<file path="config.mk">
export PLATFORM = ihp-sg13g2
export DESIGN_NAME = rr_arbiter_16
export DESIGN_NICKNAME = d
export VERILOG_FILES = /design/src/rtl/rr_arbiter_16.sv
export SDC_FILE = /design/constraint.sdc
export NUM_CORES = 1
export LEC_CHECK = 0
export ABC_AREA = 0
export BUFFER_PORTS_ARGS = -buffer_cell sg13g2_buf_4
export CORE_UTILIZATION = 50
export DETAILED_ROUTE_END_ITERATION = 16
export HOLD_SLACK_MARGIN = 0.12
export PLACE_DENSITY = 0.68
export SLEW_MARGIN = 25
export SYNTH_ARGS = -nofsm -noshare
export SYNTH_HDL_FRONTEND = slang
export SYNTH_SLANG_ARGS = --single-unit
</file>
<file path="constraint.sdc">
create_clock -name clk -period 2.9 [get_ports clk]
set_input_delay 0.29 -clock clk [delete_from_list [all_inputs] [get_ports clk]]
set_output_delay 0.29 -clock clk [all_outputs]
set_load 0.01 [all_outputs]
</file>
<file path="src/rtl/rr_arbiter_16.sv">
// Registered 16-way round-robin arbiter with hold control (done, request drop, MAX_HOLD timeout).
// Grant is one-hot or zero and feeds the 16-to-4 encoder directly; grant_idx carries the same index in binary.
module rr_arbiter_16 #(
   parameter int N        = 16,
   parameter int IDX_W    = 4,
   parameter int MAX_HOLD = 8
) (
   input  logic             clk,
   input  logic             rst_n,
   input  logic [N-1:0]     req,
   input  logic             done,
   output logic [N-1:0]     grant,
   output logic             grant_valid,
   output logic [IDX_W-1:0] grant_idx,
   output logic             timeout
);

   localparam int CNT_W = 8;

   typedef enum logic [0:0] {
      IDLE    = 1'b0,
      GRANTED = 1'b1
   } state_t;

   state_t             state_r, state_s;
   logic [IDX_W-1:0]   ptr_r, ptr_s;
   logic [CNT_W-1:0]   hold_cnt_r, hold_cnt_s;
   logic [N-1:0]       grant_r, grant_s;
   logic [IDX_W-1:0]   idx_r, idx_s;
   logic               valid_r, valid_s;
   logic               timeout_r, timeout_s;
   logic [IDX_W-1:0]   pick_s;
   logic               user_rel_s;
   logic               hold_hit_s;

   // First set request bit at or above p, wrapping naturally through the 4-bit index.
   function automatic logic [IDX_W-1:0] rr_pick(input logic [N-1:0] r, input logic [IDX_W-1:0] p);
      logic [IDX_W-1:0] cand;
      logic             found;
      rr_pick = p;
      found   = 1'b0;
      for (int i = 0; i < N; i++) begin
         cand = p + i[IDX_W-1:0];
         if (!found && r[cand]) begin
            rr_pick = cand;
            found   = 1'b1;
         end
      end
   endfunction

   // Arbitration candidate and release causes for the current grantee.
   always_comb begin
      pick_s     = rr_pick(req, ptr_r);
      user_rel_s = done | ~req[idx_r];
      hold_hit_s = (hold_cnt_r == CNT_W'(MAX_HOLD));
   end

   // Next-state and next-output logic of the IDLE/GRANTED machine.
   always_comb begin
      state_s    = state_r;
      ptr_s      = ptr_r;
      hold_cnt_s = hold_cnt_r;
      grant_s    = grant_r;
      idx_s      = idx_r;
      valid_s    = valid_r;
      timeout_s  = 1'b0;
      case (state_r)
         IDLE: begin
            if (|req) begin
               state_s    = GRANTED;
               grant_s    = {{(N-1){1'b0}}, 1'b1} << pick_s;
               idx_s      = pick_s;
               valid_s    = 1'b1;
               hold_cnt_s = {{(CNT_W-1){1'b0}}, 1'b1};
            end else begin
               grant_s = {N{1'b0}};
               valid_s = 1'b0;
            end
         end
         GRANTED: begin
            if (user_rel_s || hold_hit_s) begin
               // Release always leaves one idle cycle; timeout only when the hold limit alone fired.
               state_s   = IDLE;
               grant_s   = {N{1'b0}};
               valid_s   = 1'b0;
               ptr_s     = idx_r + {{(IDX_W-1){1'b0}}, 1'b1};
               timeout_s = hold_hit_s & ~user_rel_s;
            end else if (hold_cnt_r != {CNT_W{1'b1}}) begin
               hold_cnt_s = hold_cnt_r + {{(CNT_W-1){1'b0}}, 1'b1};
            end else begin
               hold_cnt_s = hold_cnt_r;
            end
         end
         default: begin
            state_s = IDLE;
            grant_s = {N{1'b0}};
            valid_s = 1'b0;
         end
      endcase
   end

   // State and registered outputs.
   always_ff @(posedge clk or negedge rst_n) begin
      if (!rst_n) begin
         state_r    <= IDLE;
         ptr_r      <= {IDX_W{1'b0}};
         hold_cnt_r <= {CNT_W{1'b0}};
         grant_r    <= {N{1'b0}};
         idx_r      <= {IDX_W{1'b0}};
         valid_r    <= 1'b0;
         timeout_r  <= 1'b0;
      end else begin
         state_r    <= state_s;
         ptr_r      <= ptr_s;
         hold_cnt_r <= hold_cnt_s;
         grant_r    <= grant_s;
         idx_r      <= idx_s;
         valid_r    <= valid_s;
         timeout_r  <= timeout_s;
      end
   end

   assign grant       = grant_r;
   assign grant_valid = valid_r;
   assign grant_idx   = idx_r;
   assign timeout     = timeout_r;

endmodule
</file>
<file path="ihp-sg13g2_excerpts/config.mk">
# Some lines of ihp-sg13g2/config.mk
# The design's config.mk overrides what is set with ?=.
export DONT_USE_CELLS += \
sg13g2_lgcp_1 \
sg13g2_sighold \
sg13g2_slgcp_1 \
sg13g2_dfrbp_2
export CORE_MARGIN ?= 17.5
export PLACE_DENSITY ?= 0.65
export MIN_ROUTING_LAYER    ?= Metal2
export MAX_ROUTING_LAYER    ?= Metal5
</file>
<file path="ihp-sg13g2_excerpts/tech.lef">
# Some lines of ihp-sg13g2/lef/sg13g2_tech.lef
LAYER Metal1
  TYPE ROUTING ;
  DIRECTION HORIZONTAL ;
  PITCH 0.42 ;
  WIDTH 0.16 ;
END Metal1
LAYER Metal2
  TYPE ROUTING ;
  DIRECTION VERTICAL ;
  PITCH 0.48 ;
  WIDTH 0.20 ;
END Metal2
LAYER Metal3
  TYPE ROUTING ;
  DIRECTION HORIZONTAL ;
  PITCH 0.42 ;
  WIDTH 0.20 ;
END Metal3
LAYER Metal4
  TYPE ROUTING ;
  DIRECTION VERTICAL ;
  PITCH 0.48 ;
  WIDTH 0.20 ;
END Metal4
LAYER Metal5
  TYPE ROUTING ;
  DIRECTION HORIZONTAL ;
  PITCH 0.42 ;
  WIDTH 0.20 ;
END Metal5
# Some lines of ihp-sg13g2/lef/sg13g2_stdcell.lef
SITE CoreSite
  CLASS CORE ;
  SIZE 0.48 BY 3.78 ;
END CoreSite
</file>
<file path="ihp-sg13g2_excerpts/setRC.tcl">
# Some lines of ihp-sg13g2/setRC.tcl
# kohm/um and pF/um, for estimates until the routed wires are extracted.
set_layer_rc -layer Metal2 -resistance 2.53519E-03 -capacitance 1.69121E-04
set_layer_rc -layer Metal3 -resistance 1.54329E-03 -capacitance 1.82832E-04
set_layer_rc -layer Metal4 -resistance 6.31424E-04 -capacitance 1.66454E-04
set_layer_rc -layer Metal5 -resistance 6.84051E-04 -capacitance 8.57431E-05
set_wire_rc -signal -resistance 2.07259E-03 -capacitance 1.73072E-04
set_wire_rc -clock -resistance 2.48603E-03 -capacitance 1.44812E-04
</file>
<file path="ihp-sg13g2_excerpts/cells.lib">
/* An excerpt, not the whole library; the values are those that the flow read. It holds, for a
   selection of cell families, the type with the most instances after synthesis of the first run. It
   also covers part of the worst setup path after synthesis of the first run. Some of that path's
   arcs have their delay table, with only the index points near the path's slews and loads. Of an
   arc's conditions, only those that set its delay on the path are kept. Other cells, attributes and
   tables are omitted. */
/* ihp-sg13g2/lib/sg13g2_stdcell_typ_1p20V_25C.lib */
library (sg13g2_stdcell_typ_1p20V_25C) {
  delay_model : table_lookup;
  capacitive_load_unit (1,pf);
  leakage_power_unit : "1pW";
  time_unit : "1ns";
  voltage_unit : "1V";
  nom_temperature : 25;
  nom_voltage : 1.2;
  operating_conditions (sg13g2_stdcell_typ_1p20V_25C) {
    process : 1;
    temperature : 25;
    voltage : 1.2;
  }
  lu_table_template (TIMING_DELAY_7x7ds1) {
    variable_1 : input_net_transition;
    variable_2 : total_output_net_capacitance;
  }
  cell (sg13g2_a21o_1) {
    area : 12.7008;
    pin (X) {
      direction : "output";
      function : "((A1*A2)+B1)";
      max_capacitance : 0.3;
      timing () {
        related_pin : "A1";
        timing_sense : positive_unate;
        timing_type : combinational;
        when : "!B1";
        cell_rise (TIMING_DELAY_7x7ds1) {
          index_1 ("0.0186, 0.0966");
          index_2 ("0.001, 0.0234, 0.039");
          values ( \
            "0.0807687, 0.15146, 0.195473", \
            "0.116643, 0.187459, 0.231451" \
          );
        }
      }
    }
    pin (A1) {
      direction : "input";
      capacitance : 0.00271758;
      rise_capacitance : 0.00270998;
      fall_capacitance : 0.00272519;
    }
    pin (A2) {
      direction : "input";
      capacitance : 0.00280734;
      rise_capacitance : 0.00285139;
      fall_capacitance : 0.00276328;
    }
    pin (B1) {
      direction : "input";
      capacitance : 0.00263163;
      rise_capacitance : 0.00269596;
      fall_capacitance : 0.00256731;
    }
  }
  cell (sg13g2_buf_8) {
    area : 23.5872;
    pin (X) {
      direction : "output";
      function : "A";
      max_capacitance : 2.4;
      timing () {
        related_pin : "A";
        timing_sense : positive_unate;
        timing_type : combinational;
        cell_fall (TIMING_DELAY_7x7ds1) {
          index_1 ("0.0186, 0.0966");
          index_2 ("0.001, 0.1872, 0.312");
          values ( \
            "0.0630408, 0.128584, 0.164302", \
            "0.100198, 0.166951, 0.202729" \
          );
        }
      }
    }
    pin (A) {
      direction : "input";
      capacitance : 0.00856578;
      rise_capacitance : 0.00870885;
      fall_capacitance : 0.00842272;
    }
  }
  cell (sg13g2_dfrbpq_1) {
    area : 48.9888;
    cell_leakage_power : 510.516;
    pin (Q) {
      direction : "output";
      function : "IQ";
      max_capacitance : 0.3;
      timing () {
        related_pin : "CLK";
        timing_sense : non_unate;
        timing_type : rising_edge;
        cell_fall (TIMING_DELAY_7x7ds1) {
          index_1 ("0.0186, 0.0966, 0.174");
          index_2 ("0.001, 0.0234");
          values ( \
            "0.154285, 0.209118", \
            "0.191894, 0.246853", \
            "0.217177, 0.272107" \
          );
        }
      }
    }
    pin (CLK) {
      direction : "input";
      capacitance : 0.00276968;
      rise_capacitance : 0.00296935;
      fall_capacitance : 0.00253673;
    }
    pin (D) {
      direction : "input";
      capacitance : 0.00141962;
      rise_capacitance : 0.00140953;
      fall_capacitance : 0.00142972;
    }
    pin (RESET_B) {
      direction : "input";
      capacitance : 0.00508666;
      rise_capacitance : 0.00509659;
      fall_capacitance : 0.00507838;
    }
    ff (IQ,IQN) {
      clear : "RESET_B'";
      clocked_on : "CLK";
      next_state : "D";
    }
  }
  cell (sg13g2_mux2_1) {
    area : 18.144;
    cell_leakage_power : 246.339;
    pin (X) {
      direction : "output";
      function : "(!S*A0)+(S*A1)";
      max_capacitance : 0.3;
    }
    pin (A0) {
      direction : "input";
      capacitance : 0.00278055;
      rise_capacitance : 0.00282301;
      fall_capacitance : 0.00273808;
    }
    pin (A1) {
      direction : "input";
      capacitance : 0.00288461;
      rise_capacitance : 0.0029269;
      fall_capacitance : 0.00284232;
    }
    pin (S) {
      direction : "input";
      capacitance : 0.00505031;
      rise_capacitance : 0.00509659;
      fall_capacitance : 0.00500403;
    }
  }
  cell (sg13g2_nand2_1) {
    area : 7.2576;
    cell_leakage_power : 81.2456;
    pin (Y) {
      direction : "output";
      function : "!(A*B)";
      max_capacitance : 0.3;
    }
    pin (A) {
      direction : "input";
      capacitance : 0.00288593;
      rise_capacitance : 0.00292764;
      fall_capacitance : 0.00284422;
    }
    pin (B) {
      direction : "input";
      capacitance : 0.00297812;
      rise_capacitance : 0.00309603;
      fall_capacitance : 0.0028602;
    }
  }
  cell (sg13g2_nor4_1) {
    area : 10.8864;
    pin (Y) {
      direction : "output";
      function : "!(A+B+C+D)";
      max_capacitance : 0.3;
      timing () {
        related_pin : "D";
        timing_sense : negative_unate;
        timing_type : combinational;
        cell_rise (TIMING_DELAY_7x7ds1) {
          index_1 ("0.0966, 0.174, 0.3294");
          index_2 ("0.001, 0.0234, 0.039");
          values ( \
            "0.0957404, 0.36616, 0.550425", \
            "0.114737, 0.393262, 0.577371", \
            "0.142229, 0.450934, 0.636209" \
          );
        }
      }
    }
    pin (A) {
      direction : "input";
      capacitance : 0.00298675;
      rise_capacitance : 0.0029524;
      fall_capacitance : 0.00302109;
    }
    pin (B) {
      direction : "input";
      capacitance : 0.003003;
      rise_capacitance : 0.00299387;
      fall_capacitance : 0.00301212;
    }
    pin (C) {
      direction : "input";
      capacitance : 0.00297233;
      rise_capacitance : 0.00298617;
      fall_capacitance : 0.00295848;
    }
    pin (D) {
      direction : "input";
      capacitance : 0.00283259;
      rise_capacitance : 0.00292446;
      fall_capacitance : 0.00274073;
    }
  }
  cell (sg13g2_o21ai_1) {
    area : 9.072;
    cell_leakage_power : 126.64;
    pin (Y) {
      direction : "output";
      function : "!((A1+A2)*B1)";
      max_capacitance : 0.3;
      timing () {
        related_pin : "B1";
        timing_sense : negative_unate;
        timing_type : combinational;
        when : "(!A1 * A2)";
        cell_rise (TIMING_DELAY_7x7ds1) {
          index_1 ("0.0186, 0.0966, 0.174");
          index_2 ("0.001, 0.0234, 0.039");
          values ( \
            "0.0262113, 0.103863, 0.156151", \
            "0.049992, 0.147256, 0.200681", \
            "0.0625123, 0.18345, 0.241251" \
          );
        }
      }
    }
    pin (A1) {
      direction : "input";
      capacitance : 0.00337155;
      rise_capacitance : 0.00346418;
      fall_capacitance : 0.00327892;
    }
    pin (A2) {
      direction : "input";
      capacitance : 0.0033406;
      rise_capacitance : 0.00352754;
      fall_capacitance : 0.00315366;
    }
    pin (B1) {
      direction : "input";
      capacitance : 0.00320963;
      rise_capacitance : 0.00329962;
      fall_capacitance : 0.00311964;
    }
  }
  cell (sg13g2_xnor2_1) {
    area : 14.5152;
    pin (Y) {
      direction : "output";
      function : "!(A^B)";
      max_capacitance : 0.3;
      timing () {
        related_pin : "B";
        timing_sense : non_unate;
        timing_type : combinational;
        cell_rise (TIMING_DELAY_7x7ds1) {
          index_1 ("0.0186, 0.0966, 0.174, 0.3294, 0.6408");
          index_2 ("0.0234, 0.039");
          values ( \
            "0.18021, 0.270233", \
            "0.216223, 0.306536", \
            "0.250497, 0.341779", \
            "0.310498, 0.410206", \
            "0.402467, 0.524303" \
          );
        }
      }
    }
    pin (A) {
      direction : "input";
      capacitance : 0.00562179;
      rise_capacitance : 0.00565498;
      fall_capacitance : 0.0055886;
    }
    pin (B) {
      direction : "input";
      capacitance : 0.00508831;
      rise_capacitance : 0.00510961;
      fall_capacitance : 0.00506701;
    }
  }
}
</file>
== Word level (Yosys, flattened, before mapping) ==
Cells that the tools add are included.

* Add/subtract/negate cells: 17
* Order comparisons: 17
* Equality and inequality tests: 6
* Shifts and indexed selects: 1
* Multiplexer cells: 78
* Bitwise logic cells: 5
* Reductions and logical operators: 35

{| class="wikitable"
|+ Operators with widths
! operator !! count
|-
| 4-bit by 5-bit < comparator with 1-bit output (second input constant) || 17
|-
| 1-bit binary-select mux with 4-bit select || 17
|-
| 4-bit two-way mux || 15
|-
| 1-bit two-way mux || 37
|-
| 4-bit adder (second input constant) || 8
|-
| 16-bit two-way mux || 2
|-
| 16-bit one-hot mux with 2 select lines || 1
|-
| 8-bit two-way mux || 3
|-
| 4-bit by 3-bit adder with 4-bit output (second input constant) || 4
|-
| 8-bit one-hot mux with 2 select lines || 1
|-
| 16-bit OR reduction || 1
|-
| 1-bit by 4-bit left shift with 16-bit output (first input constant) || 1
|-
| 1-bit logical AND || 15
|-
| 1-bit zero test || 15
|-
| 4-bit by 1-bit adder with 4-bit output (second input constant) || 2
|-
| 4-bit by 2-bit adder with 4-bit output (second input constant) || 2
|-
| 8-bit by 1-bit adder with 8-bit output (second input constant) || 1
|-
| 8-bit by 4-bit equality test with 1-bit output (second input constant) || 1
|-
| 8-bit inequality test (second input constant) || 1
|-
| 2-bit by 1-bit inequality test with 1-bit output (second input constant) || 2
|-
| 2-bit inequality test (second input constant) || 2
|-
| 1-bit one-hot mux with 2 select lines || 2
|-
| 2-bit AND reduction || 2
|-
| 1-bit inverter || 3
|-
| 4 further kinds || 4
|}

* Bits in registers: 35
* Input port bits: 19
* Output and inout bits: 22
* Word-level logic and storage cells: 166

== Logic depth before layout (Yosys ltp) ==
Gate-level depths: netlist of the first run.

* Depth in word-level cells: 51
* Mapped depth: 16
* Gate-level depth less buffers: 11

== Worst setup path after synthesis of the first run ==
No wires, ideal clock.

* Path type: register -> register
* From: register ptr_r[0]
* To: register grant_r[10], in the netlist grant[10]
* Setup time: 117 ps
* Data arrival time: 2,188 ps
* Data required time: 2,783 ps
* Slack: 595 ps
* Stages on the path, launching flop included: 14
* Path buffers: 2
* Period minus slack after synthesis: 2,305 ps
* Cells stage by stage: dfrbpq_1 > buf_16 > buf_8 > o21ai_1 > xnor2_1 > mux4_1 > nor3_2 > nand3_1 > nor4_1 > a22oi_1 > o21ai_1 > xnor2_1 > nor2b_2 > a21o_1

* Word-level cells in the longest chain between the ends: 51
* Elaborated cells between the ends (all ways): 110
* Classes of those cells: add/sub (15); shift (1); mux (64); reduce/logical (30)

{| class="wikitable"
|+ RTL lines
! element !! line !! text
|-
| from (decl) || 26 || <nowiki>logic [IDX_W-1:0] ptr_r, ptr_s;</nowiki>
|-
| from (signal assigned) || 106 || <nowiki>ptr_r <= {IDX_W{1'b0}};</nowiki>
|-
| from (signal assigned) || 114 || <nowiki>ptr_r <= ptr_s;</nowiki>
|-
| parallel branches: the longest is 47 deep, another holds 4-bit by 1-bit adder with 4-bit output || n/a ||
|-
| 4-bit two-way mux (*) || 44 || <nowiki>if (!found && r[cand]) begin</nowiki>
|-
| 1-bit by 4-bit left shift with 16-bit output (*) || 71 || <nowiki>grant_s = {{(N-1){1'b0}}, 1'b1} << pick_s;</nowiki>
|-
| 16-bit two-way mux (*) || 69 || <nowiki>if (|req) begin</nowiki>
|-
| 16-bit one-hot mux with 2 select lines (*) || 67 || <nowiki>case (state_r)</nowiki>
|-
| to (signal assigned) || 108 || <nowiki>grant_r <= {N{1'b0}};</nowiki>
|-
| to (signal assigned) || 116 || <nowiki>grant_r <= grant_s;</nowiki>
|-
| to (decl) || 28 || <nowiki>logic [N-1:0] grant_r, grant_s;</nowiki>
|}

Every way passes the cells marked *. The select of a mux whose other input is x is not followed.
A chain may end at the register's enable or synchronous reset.

== Worst setup path after layout of the first run ==
* From: register ptr_r[2]
* To: register grant_r[14], in the netlist grant[14]

Same word-level chain as after synthesis.

== The excerpt's cells in the synthesized netlist of the first run ==
{| class="wikitable"
|+ Cells by type
! library cell !! count !! area of all instances (sq um)
|-
| mux2_1 || 62 || 1,124.9
|-
| nand2_1 || 48 || 348.4
|-
| o21ai_1 || 42 || 381.0
|-
| dfrbpq_1 || 35 || 1,714.6
|-
| a21o_1 || 18 || 228.6
|-
| xnor2_1 || 16 || 232.2
|-
| nor4_1 || 15 || 163.3
|-
| buf_8 || 7 || 165.1
|-
| types not in the excerpt (30) || 304 || 3,526.4
|-
| all cells || 547 || 7,884.6
|}

== Cell delays on the worst setup path before layout of the first run ==
No wires, ideal clock.

* Path type: register -> register
* Launch clock arrival: 0.0000 ns

{| class="wikitable"
|+ Arc by arc
! library cell !! arc !! edges !! input slew (ns) !! output load (pF) !! cell delay (ns)
|-
| dfrbpq_1 || CLK->Q || rise->fall || 0.0000 || 0.0168 || 0.1839
|-
| buf_16 || A->X || fall->fall || 0.0597 || 0.0500 || 0.0914
|-
| buf_8 || A->X || fall->fall || 0.0266 || 0.0456 || 0.0826
|-
| o21ai_1 || A2->Y || fall->rise || 0.0327 || 0.0157 || 0.1679
|-
| xnor2_1 || B->Y || rise->rise || 0.1885 || 0.0272 || 0.2786
|-
| mux4_1 || S0->X || rise->fall || 0.2635 || 0.0202 || 0.3500
|-
| nor3_2 || A->Y || fall->rise || 0.0939 || 0.0089 || 0.1298
|-
| nand3_1 || A->Y || rise->fall || 0.1191 || 0.0086 || 0.1260
|-
| nor4_1 || D->Y || fall->rise || 0.1080 || 0.0032 || 0.1246
|-
| a22oi_1 || A2->Y || rise->fall || 0.1335 || 0.0031 || 0.0986
|-
| o21ai_1 || B1->Y || fall->rise || 0.0576 || 0.0051 || 0.0542
|-
| xnor2_1 || B->Y || rise->rise || 0.0962 || 0.0251 || 0.2258
|-
| nor2b_2 || B_N->Y || rise->rise || 0.2400 || 0.0054 || 0.1708
|-
| a21o_1 || A1->X || rise->rise || 0.0660 || 0.0014 || 0.1038
|}

* Data arrival time: 2.1880 ns
* Data required time: 2.7827 ns
* Slack: 0.5947 ns

==> flow_summary.json, run 1 <==
{
  "port_buffers": 40,
  "cts-root-buf": "buf_4",
  "tightest_slew_ns": 0.342,
  "hold_violations": 0,
  "synthesis.area_um2": 7890,
  "clock_skew_ns": 0.00749,
  "yosysSeqAreaShare": 0.217,
  "core-area_um2": 15200,
  "hpwl_mm": 15.0,
  "nNetsFinal": 650,
  "cp_slowest_cell": "mux4_1",
  "yosysUniqueCellTypes": 38,
  "grt_overflow": 0,
  "slew-limit-headroom": 0.864,
  "maxCapViolations": 0,
  "diodes": 0,
  "period_share": 0.931,
  "cp-end-kind": "flop",
  "cp.depth": 15,
  "setup_tns_ns": 0,
  "cts.sinks": 35,
  "cp.required_ns": 3.01,
  "rrSetupSlack_ns": 0.20,
  "drive_gt1_frac": 0.123,
  "clkSlewWorstSetupHoldPaths_ns": 0.04,
  "synthCells": 547,
  "setup_violations": 0,
  "drv_slew": 0,
  "final_common_cell": "buf_1",
  "routabilityCongestion": 0.529,
  "setup_ws_ns": 0.201,
  "cts_buffer_depth": 2,
  "dr_total_vias": 4517,
  "fmax_mhz": 371,
  "cts_made_buffers": 9,
  "crit_family": "buffers and inverters",
  "syn_area_per_cell_um2": 14.4,
  "worst-path-buf-inv": 6,
  "ant_nets": 0,
  "die-height_um": 161,
  "crit_chain": "buf_1, buf_1, mux4_1, mux2_2, inv_1, nand3_1, buf_1, buf_1, nor4_1, a22oi_1, o21ai_1, xnor2_1, buf_2, nor2b_2, a21o_1",
  "dieWidth_um": 161,
  "first_pass_iters": 4,
  "ios": 41,
  "drc": 0,
  "arrival_ns": 2.81,
  "cts_tree": "done",
  "wirelength_mm": 18.4,
  "rsz0062_at_grt": "no",
  "grt_max_degree": 9,
  "cpMostUsedCell": "buf_1",
  "setup.worst_path.class": "reg2reg",
  "nWellTaps": 0,
  "avgRoutedWirePerCell_um": 29.1,
  "viasPerCell": 7.12,
  "drt_iter0_drc": 365,
  "drv_fanout": 0,
  "dieArea_um2": 25800,
  "insertion_delay_ns": 0.23,
  "rows": 32,
  "grt_usage": 0.0957,
  "antenna_found_initial": 0,
  "slowest_delay_ns": 0.33,
  "path_max_fanout": 8,
  "pre_cts_ws_ns": 0.0945,
  "status": "completed",
  "synth_seq_cells": 35,
  "htree_levels": 3,
  "rr_worst_depth": 15,
  "layout_common_cells": "buf_1, mux2_1, buf_4",
  "syn_to_final_growth_pct": 10.3,
  "hp-class": "in2async",
  "synth_fp_nets": 566,
  "ys_warn_count": 1,
  "grt_pass1_wl_mm": 28.9,
  "start_kind": "flop",
  "layout_min_cycle_time_ns": 2.70,
  "grt_pass1_vias": 4342,
  "start_util": 0.520
}
synthesized netlist by cell type:
master | n | share of area
mux4_1 | 20 | 0.097
or3_1 | 3 | 0.0048
dfrbpq_1 | 35 | 0.22
or2_1 | 5 | 0.0058
nand3b_1 | 3 | 0.0048
nor2b_2 | 2 | 0.0032
buf_2 | 13 | 0.015
nor4_2 | 1 | 0.0028
buf_1 | 26 | 0.024
and3_1 | 4 | 0.0064
xnor2_1 | 16 | 0.029
buf_4 | 4 | 0.0074
nor4_1 | 15 | 0.021
nand3_1 | 17 | 0.020
nand2b_1 | 18 | 0.021
xor2_1 | 1 | 0.0018
or4_1 | 1 | 0.0018
and4_1 | 5 | 0.0092
buf_16 | 1 | 0.0058
nor3_1 | 11 | 0.013
and2_1 | 32 | 0.037
mux2_1 | 62 | 0.14
nand2_1 | 48 | 0.044
a21o_1 | 18 | 0.029
a21o_2 | 1 | 0.0018
o21ai_1 | 42 | 0.048
a22oi_1 | 21 | 0.029
mux2_2 | 2 | 0.0051
nand4_1 | 6 | 0.0083
nor2b_1 | 18 | 0.021
nor2_1 | 24 | 0.022
nand2_2 | 1 | 0.0014
a221oi_1 | 16 | 0.029
a21oi_1 | 24 | 0.028
buf_8 | 7 | 0.021
inv_2 | 3 | 0.0028
nor3_2 | 4 | 0.0083
inv_1 | 17 | 0.012
through the flow:
stage | utilization | hold WS [ns] | area, µm² | instances
2_1_floorplan | - | 0.287 | 7890 | 547
3_3_place_gp | 0.553 | 0.277 | 8380 | 603
3_5_place_dp | 0.553 | 0.283 | 8380 | 603
4_1_cts | 0.564 | 0.263 | 8540 | 617
5_1_grt | 0.574 | 0.246 | 8700 | 634
6_report | 0.574 | 0.274 | 8700 | 634
final timing paths:
kind | startpoint | endpoint
worst max register to register | ptr_r[2]$_DFFE_PN0P_ | grant[14]$_DFFE_PN0P_
worst max-delay path | ptr_r[2]$_DFFE_PN0P_ | grant[14]$_DFFE_PN0P_
max in group asynchronous | rst_n | grant[1]$_DFFE_PN0P_
worst min-delay path | rst_n | grant[15]$_DFFE_PN0P_
worst min register to register | grant[3]$_DFFE_PN0P_ | grant[3]$_DFFE_PN0P_
min in group clk | grant[3]$_DFFE_PN0P_ | grant[3]$_DFFE_PN0P_
state kept, by name, summed over array words and instances (netlist names):
register,cells
grant_valid,1
grant,16
hold_cnt_r,8
ptr_r,4
state_r,1
timeout,1
grant_idx,4
worst reg2reg max path, stage by stage, from the launching register on:
cell and delay, ns:
dfrbpq_1 0.28, buf_1 0.20, buf_1 0.21, mux4_1 0.33, mux2_2 0.19, inv_1 0.11, nand3_1 0.11, buf_1 0.16
buf_1 0.11, nor4_1 0.15, a22oi_1 0.11, o21ai_1 0.07, xnor2_1 0.16, buf_2 0.17, nor2b_2 0.13, a21o_1 0.10
repair_timing:
item                                    CTS  global route
setup buffers                             0            17
hold buffers                              0             0
endpoints found under the setup margin    0            17
endpoints found under the hold margin     0             0
gates resized for setup                   0             6
cells by family (layout without fill, tap and decap cells):
logic type	after synthesis	after routing	synth area share
AND/OR/NAND/NOR	218	218	0.254
XOR/XNOR	17	17	0.0313
buffers and inverters	71	158	0.0874
flip-flops	35	35	0.217
multiplexers	84	84	0.244
AO/OA/AOI/OAI	122	122	0.165
per-layer routing:
layer	up-vias	global-route usage	wire length, µm
Metal3	221	0.145	7960
Metal5	-	0	17
Metal1	2202	-	-
Metal2	2089	0.240	8930
Metal4	5	0.00911	1530
final cells by class:
type                       instances  area [µm²]
clock inverter                     5        27.2
multi-input combinational        441        5490
sequential                        35        1710
inverter                          20         114
clock buffer                       9         131
fill                             831        6450
timing repair buffer             124        1220
Power of run 1 is left out: the tool's default activity adds up to more than one toggle a clock period on the data nets, which glitch-free logic cannot reach.
==> run 2: changes to the inputs <==
PLACE_DENSITY = 0.73   (was 0.68)
==> run 2 against run 1 <==
  * Die area unchanged
  * Core utilization down 0.23 points
  * Fmax shrank 2.4%
  * Sequential share of layout area grew 0.099 points
  * Setup slack worse by 0.065 ns
  * Flip-flop and latch count stayed put
  * First-iteration DRC count up 7.7%
  * Non-clock buffer count decreased by 8
  * Clock skew rose by 0.0060 ns
  * Largest cell class unchanged
==> flow_summary.json, run 2 (synthesized netlist as in run 1, its figures left out) <==
{
  "hpwl_mm": 15.2,
  "ios": 41,
  "postCtsHoldBufs": 0,
  "crit_chain": "buf_1, mux2_1, mux4_1, mux2_2, inv_1, nand3_1, buf_1, nor4_1, a21o_1, o21ai_1, a22oi_1, and4_1, a21o_1",
  "clock_skew_ns": 0.0135,
  "first_pass_iters": 4,
  "layout_min_cycle_time_ns": 2.76,
  "setup_violations": 0,
  "final_common_cell": "mux2_1",
  "syn_to_final_growth_pct": 9.89,
  "insertion_delay_ns": 0.23,
  "cp.required_ns": 3.01,
  "tightest_slew_ns": 0.391,
  "grt_overflow": 0,
  "period_share": 0.953,
  "n_fill_cell": 849,
  "start_kind": "flop",
  "routabilityCongestion": 0.554,
  "viasPerCell": 7.40,
  "rrSetupSlack_ns": 0.14,
  "wirelength_metal2_mm": 9.14,
  "diodes": 0,
  "grt_pass1_vias": 4434,
  "crit_family": "multiplexers",
  "status": "completed",
  "arrival_ns": 2.87,
  "drv_fanout": 0,
  "drc": 0,
  "hold_ws_ns": 0.268,
  "wl_metal4_mm": 1.94,
  "hp-class": "in2async",
  "cts-root-buf": "buf_4",
  "drive_gt1_frac": 0.131,
  "largest_register_ffs": 16,
  "grt_usage": 0.0988,
  "start_util": 0.520,
  "drt_iter0_drc": 393,
  "maxCapViolations": 0,
  "layout_common_cells": "mux2_1, buf_1, buf_4",
  "clkSlewWorstSetupHoldPaths_ns": 0.05,
  "cp_slowest_cell": "dfrbpq_1",
  "slew-limit-headroom": 0.844,
  "grt_max_degree": 9,
  "nWellTaps": 0,
  "cts_buffer_depth": 2,
  "core-area_um2": 15200,
  "dieWidth_um": 161,
  "htree_levels": 3,
  "dr_total_vias": 4631,
  "avgRoutedWirePerCell_um": 30.4,
  "die-height_um": 161,
  "port_buffers": 40,
  "antenna_found_initial": 0,
  "cts_made_buffers": 9,
  "rr_worst_depth": 13,
  "nNetsFinal": 642,
  "cts_tree": "done",
  "hold_violations": 0,
  "setup.worst_path.class": "reg2reg",
  "metal3_length_mm": 7.92,
  "ant_nets": 0,
  "r2r_end": "grant[15]$_DFFE_PN0P_",
  "path_max_fanout": 8,
  "wirelength_mm": 19.0,
  "cts.sinks": 35,
  "drv_slew": 0,
  "dieArea_um2": 25800,
  "fmax_mhz": 362,
  "worst-path-buf-inv": 3,
  "slowest_delay_ns": 0.28,
  "grt_pass1_wl_mm": 29.7,
  "cp-end-kind": "flop",
  "r2r-start": "ptr_r[0]$_DFFE_PN0P_",
  "rows": 32
}
[run 2: metal layers]
metal   up-vias  GRT usage  part of all wire
Metal5        -          0            0.0011
Metal3      283      0.144              0.42
Metal2     2154      0.255              0.48
Metal4        2     0.0110              0.10
Metal1     2192          -                 -
[run 2: area by class of cell]
class                      instances  area [µm²]  share of cell area
clock inverter                     5        27.2             0.00314
sequential                        35        1720               0.198
clock buffer                       9         131              0.0151
multi-input combinational        441        5500               0.634
inverter                          20         114              0.0132
timing repair buffer             116        1180               0.136
[run 2: worst reg2reg max path, stage delays in order (launching register included)]
cell,delay (ns)
dfrbpq_1,0.28
buf_1,0.18
mux2_1,0.25
mux4_1,0.27
mux2_2,0.19
inv_1,0.10
nand3_1,0.19
buf_1,0.13
nor4_1,0.18
a21o_1,0.12
o21ai_1,0.07
a22oi_1,0.26
and4_1,0.28
a21o_1,0.13
[run 2: timing repair]
item / 4_1_cts / 5_1_grt
setup endpoints to repair: 0 / 18
setup buffers: 0 / 17
gates resized for setup: 0 / 8
[run 2: how the worst max path moves through the flow]
stage,start,endpoint,slack (ns),cells after the start
floorplan,ptr_r[0]$_DFFE_PN0P_,grant[10]$_DFFE_PN0P_,0.59,13
global placement,ptr_r[2]$_DFFE_PN0P_,grant[3]$_DFFE_PN0P_,0.11,13
detailed placement,ptr_r[0]$_DFFE_PN0P_,grant[7]$_DFFE_PN0P_,0.09,13
CTS,ptr_r[0]$_DFFE_PN0P_,grant[3]$_DFFE_PN0P_,0.03,13
global route,ptr_r[0]$_DFFE_PN0P_,grant[2]$_DFFE_PN0P_,-0.04,14
finish,ptr_r[0]$_DFFE_PN0P_,grant[15]$_DFFE_PN0P_,0.14,13
[run 2: stage by stage]
step                      cell area, µm²  setup WS [ns]  utilization  instances  TNS, ns
final                               8670          0.136        0.572        626        0
after global routing                8670        -0.0403        0.572        626   -0.112
after CTS                           8500         0.0339        0.561        609        0
after detailed placement            8340         0.0925        0.551        595        0
after global placement              8340          0.112        0.551        595        0
after floorplan                     7890          0.595            -        547        0
Power of run 2 is left out for the same reason.
==> run 3: changes to the inputs <==
CORE_UTILIZATION = 45   (was 50)
PLACE_DENSITY = 0.67   (was 0.73)
==> run 3 against run 2 <==
  * Non-clock buffer count is 4 higher
  * Sequential share of layout area is 0.14 points lower
  * Flip-flop and latch count stayed put
  * Register-to-register slack better by 0.04 ns
  * Via count is 1.4% lower
  * Critical path depth is 1 higher
  * Setup slack better by 0.039 ns
  * Routed wire length is 1.0% higher
  * Worst hold slack worse by 0.0066 ns
  * Critical path type unchanged
==> flow_summary.json, run 3 (synthesized netlist as in run 1, its figures left out) <==
{
  "cp.required_ns": 3.01,
  "wirelength_mm": 19.2,
  "nNetsFinal": 646,
  "period_share": 0.940,
  "setup.worst_path.class": "reg2reg",
  "clkSlewWorstSetupHoldPaths_ns": 0.04,
  "cts-root-buf": "buf_4",
  "insertion_delay_ns": 0.22,
  "grt_usage": 0.0923,
  "wirelength_metal2_mm": 9.61,
  "first_pass_iters": 5,
  "metal3_length_mm": 8.08,
  "wl_metal4_mm": 1.49,
  "nWellTaps": 0,
  "slew-limit-headroom": 0.827,
  "dieWidth_um": 167,
  "design_area_um2": 8720,
  "layout_min_cycle_time_ns": 2.72,
  "grt_pass1_wl_mm": 30.1,
  "cp_slowest_cell": "and4_1",
  "start_kind": "flop",
  "largest_register_ffs": 16,
  "layout_common_cells": "buf_1, mux2_1, buf_4",
  "place_area_um2": 8490,
  "dr_total_vias": 4567,
  "tightest_slew_ns": 0.434,
  "status": "completed",
  "grt_overflow": 0,
  "drt_iter0_drc": 436,
  "core-area_um2": 17000,
  "drive_gt1_frac": 0.125,
  "routabilityCongestion": 0.531,
  "cp-end-kind": "flop",
  "hold_violations": 0,
  "rrSetupSlack_ns": 0.18,
  "r2r_end": "grant[13]$_DFFE_PN0P_",
  "htree_levels": 3,
  "diodes": 0,
  "hpwl_mm": 15.9,
  "grt_max_degree": 9,
  "path_max_fanout": 8,
  "fin_util": 0.514,
  "ios": 41,
  "fmax_mhz": 367,
  "rows": 34,
  "antenna_found_initial": 0,
  "syn_to_final_growth_pct": 10.5,
  "hp-class": "in2async",
  "viasPerCell": 7.25,
  "crit_chain": "buf_2, buf_2, mux2_1, mux2_1, mux4_1, buf_1, nor4_1, o21ai_1, a21oi_1, a221oi_1, nand2b_1, a22oi_1, and4_1, a21o_1",
  "drc": 0,
  "port_buffers": 40,
  "slowest_delay_ns": 0.27,
  "cts_made_buffers": 9,
  "cts_buffer_depth": 2,
  "dieArea_um2": 28000,
  "start_util": 0.465,
  "final_common_cell": "buf_1",
  "avgRoutedWirePerCell_um": 30.5,
  "ant_nets": 0,
  "arrival_ns": 2.83,
  "rr_worst_depth": 14,
  "clock_skew_ns": 0.00543,
  "drv_fanout": 0,
  "die-height_um": 167,
  "cts.sinks": 35,
  "setup_violations": 0,
  "drv_slew": 0,
  "maxCapViolations": 0,
  "cts_tree": "done",
  "hold_ws_ns": 0.261,
  "r2r-start": "ptr_r[0]$_DFFE_PN0P_",
  "grt_pass1_vias": 4464
}
-- run 3: area by class of cell --
class,count,area [µm²]
clock buffer,9,131
clock inverter,5,27.2
fill,999,8250
inverter,20,114
multi-input combinational,441,5490
sequential,35,1710
timing repair buffer,120,1240
-- run 3: worst max-delay path by stage --
stage / start / endpoint / slack, ns
2_1_floorplan: ptr_r[0]$_DFFE_PN0P_ / grant[10]$_DFFE_PN0P_ / 0.59
3_3_place_gp: ptr_r[0]$_DFFE_PN0P_ / grant[14]$_DFFE_PN0P_ / 0.21
3_5_place_dp: ptr_r[0]$_DFFE_PN0P_ / grant[8]$_DFFE_PN0P_ / 0.12
4_1_cts: ptr_r[0]$_DFFE_PN0P_ / grant[13]$_DFFE_PN0P_ / 0.10
5_1_grt: ptr_r[2]$_DFFE_PN0P_ / grant[9]$_DFFE_PN0P_ / -0.002
6_report: ptr_r[0]$_DFFE_PN0P_ / grant[13]$_DFFE_PN0P_ / 0.18
-- run 3: timing repair --
item                       in CTS  in global routing
hold buffers                    0                  0
gates resized for setup         0                  2
setup buffers                   0                  6
setup endpoints to repair       0                 17
-- run 3: worst max-delay path: cells and delay by family, from the launching register on --
kind | cells | cell delay (ns)
flip-flops | 1 | 0.26
AND/OR/NAND/NOR | 3 | 0.59
buffers and inverters | 3 | 0.45
multiplexers | 3 | 0.68
AO/OA/AOI/OAI | 5 | 0.62
-- run 3: metal layers --
| metal | track usage | vias to the layer above | part of all wire |
|---|---|---|---|
| Metal1 | - | 2204 | - |
| Metal2 | 0.241 | 2131 | 0.50 |
| Metal3 | 0.134 | 230 | 0.42 |
| Metal4 | 0.00764 | 2 | 0.077 |
| Metal5 | 0 | - | 0.0015 |
-- run 3: stage by stage --
stage               setup TNS (ns)  worst slack, ns  cells
floorplan                        0            0.595    547
global placement                 0            0.208    610
detailed placement               0            0.119    610
CTS                              0            0.103    624
global route              -0.00178         -0.00178    630
finish                           0            0.175    630
Power of run 3 is left out for the same reason.
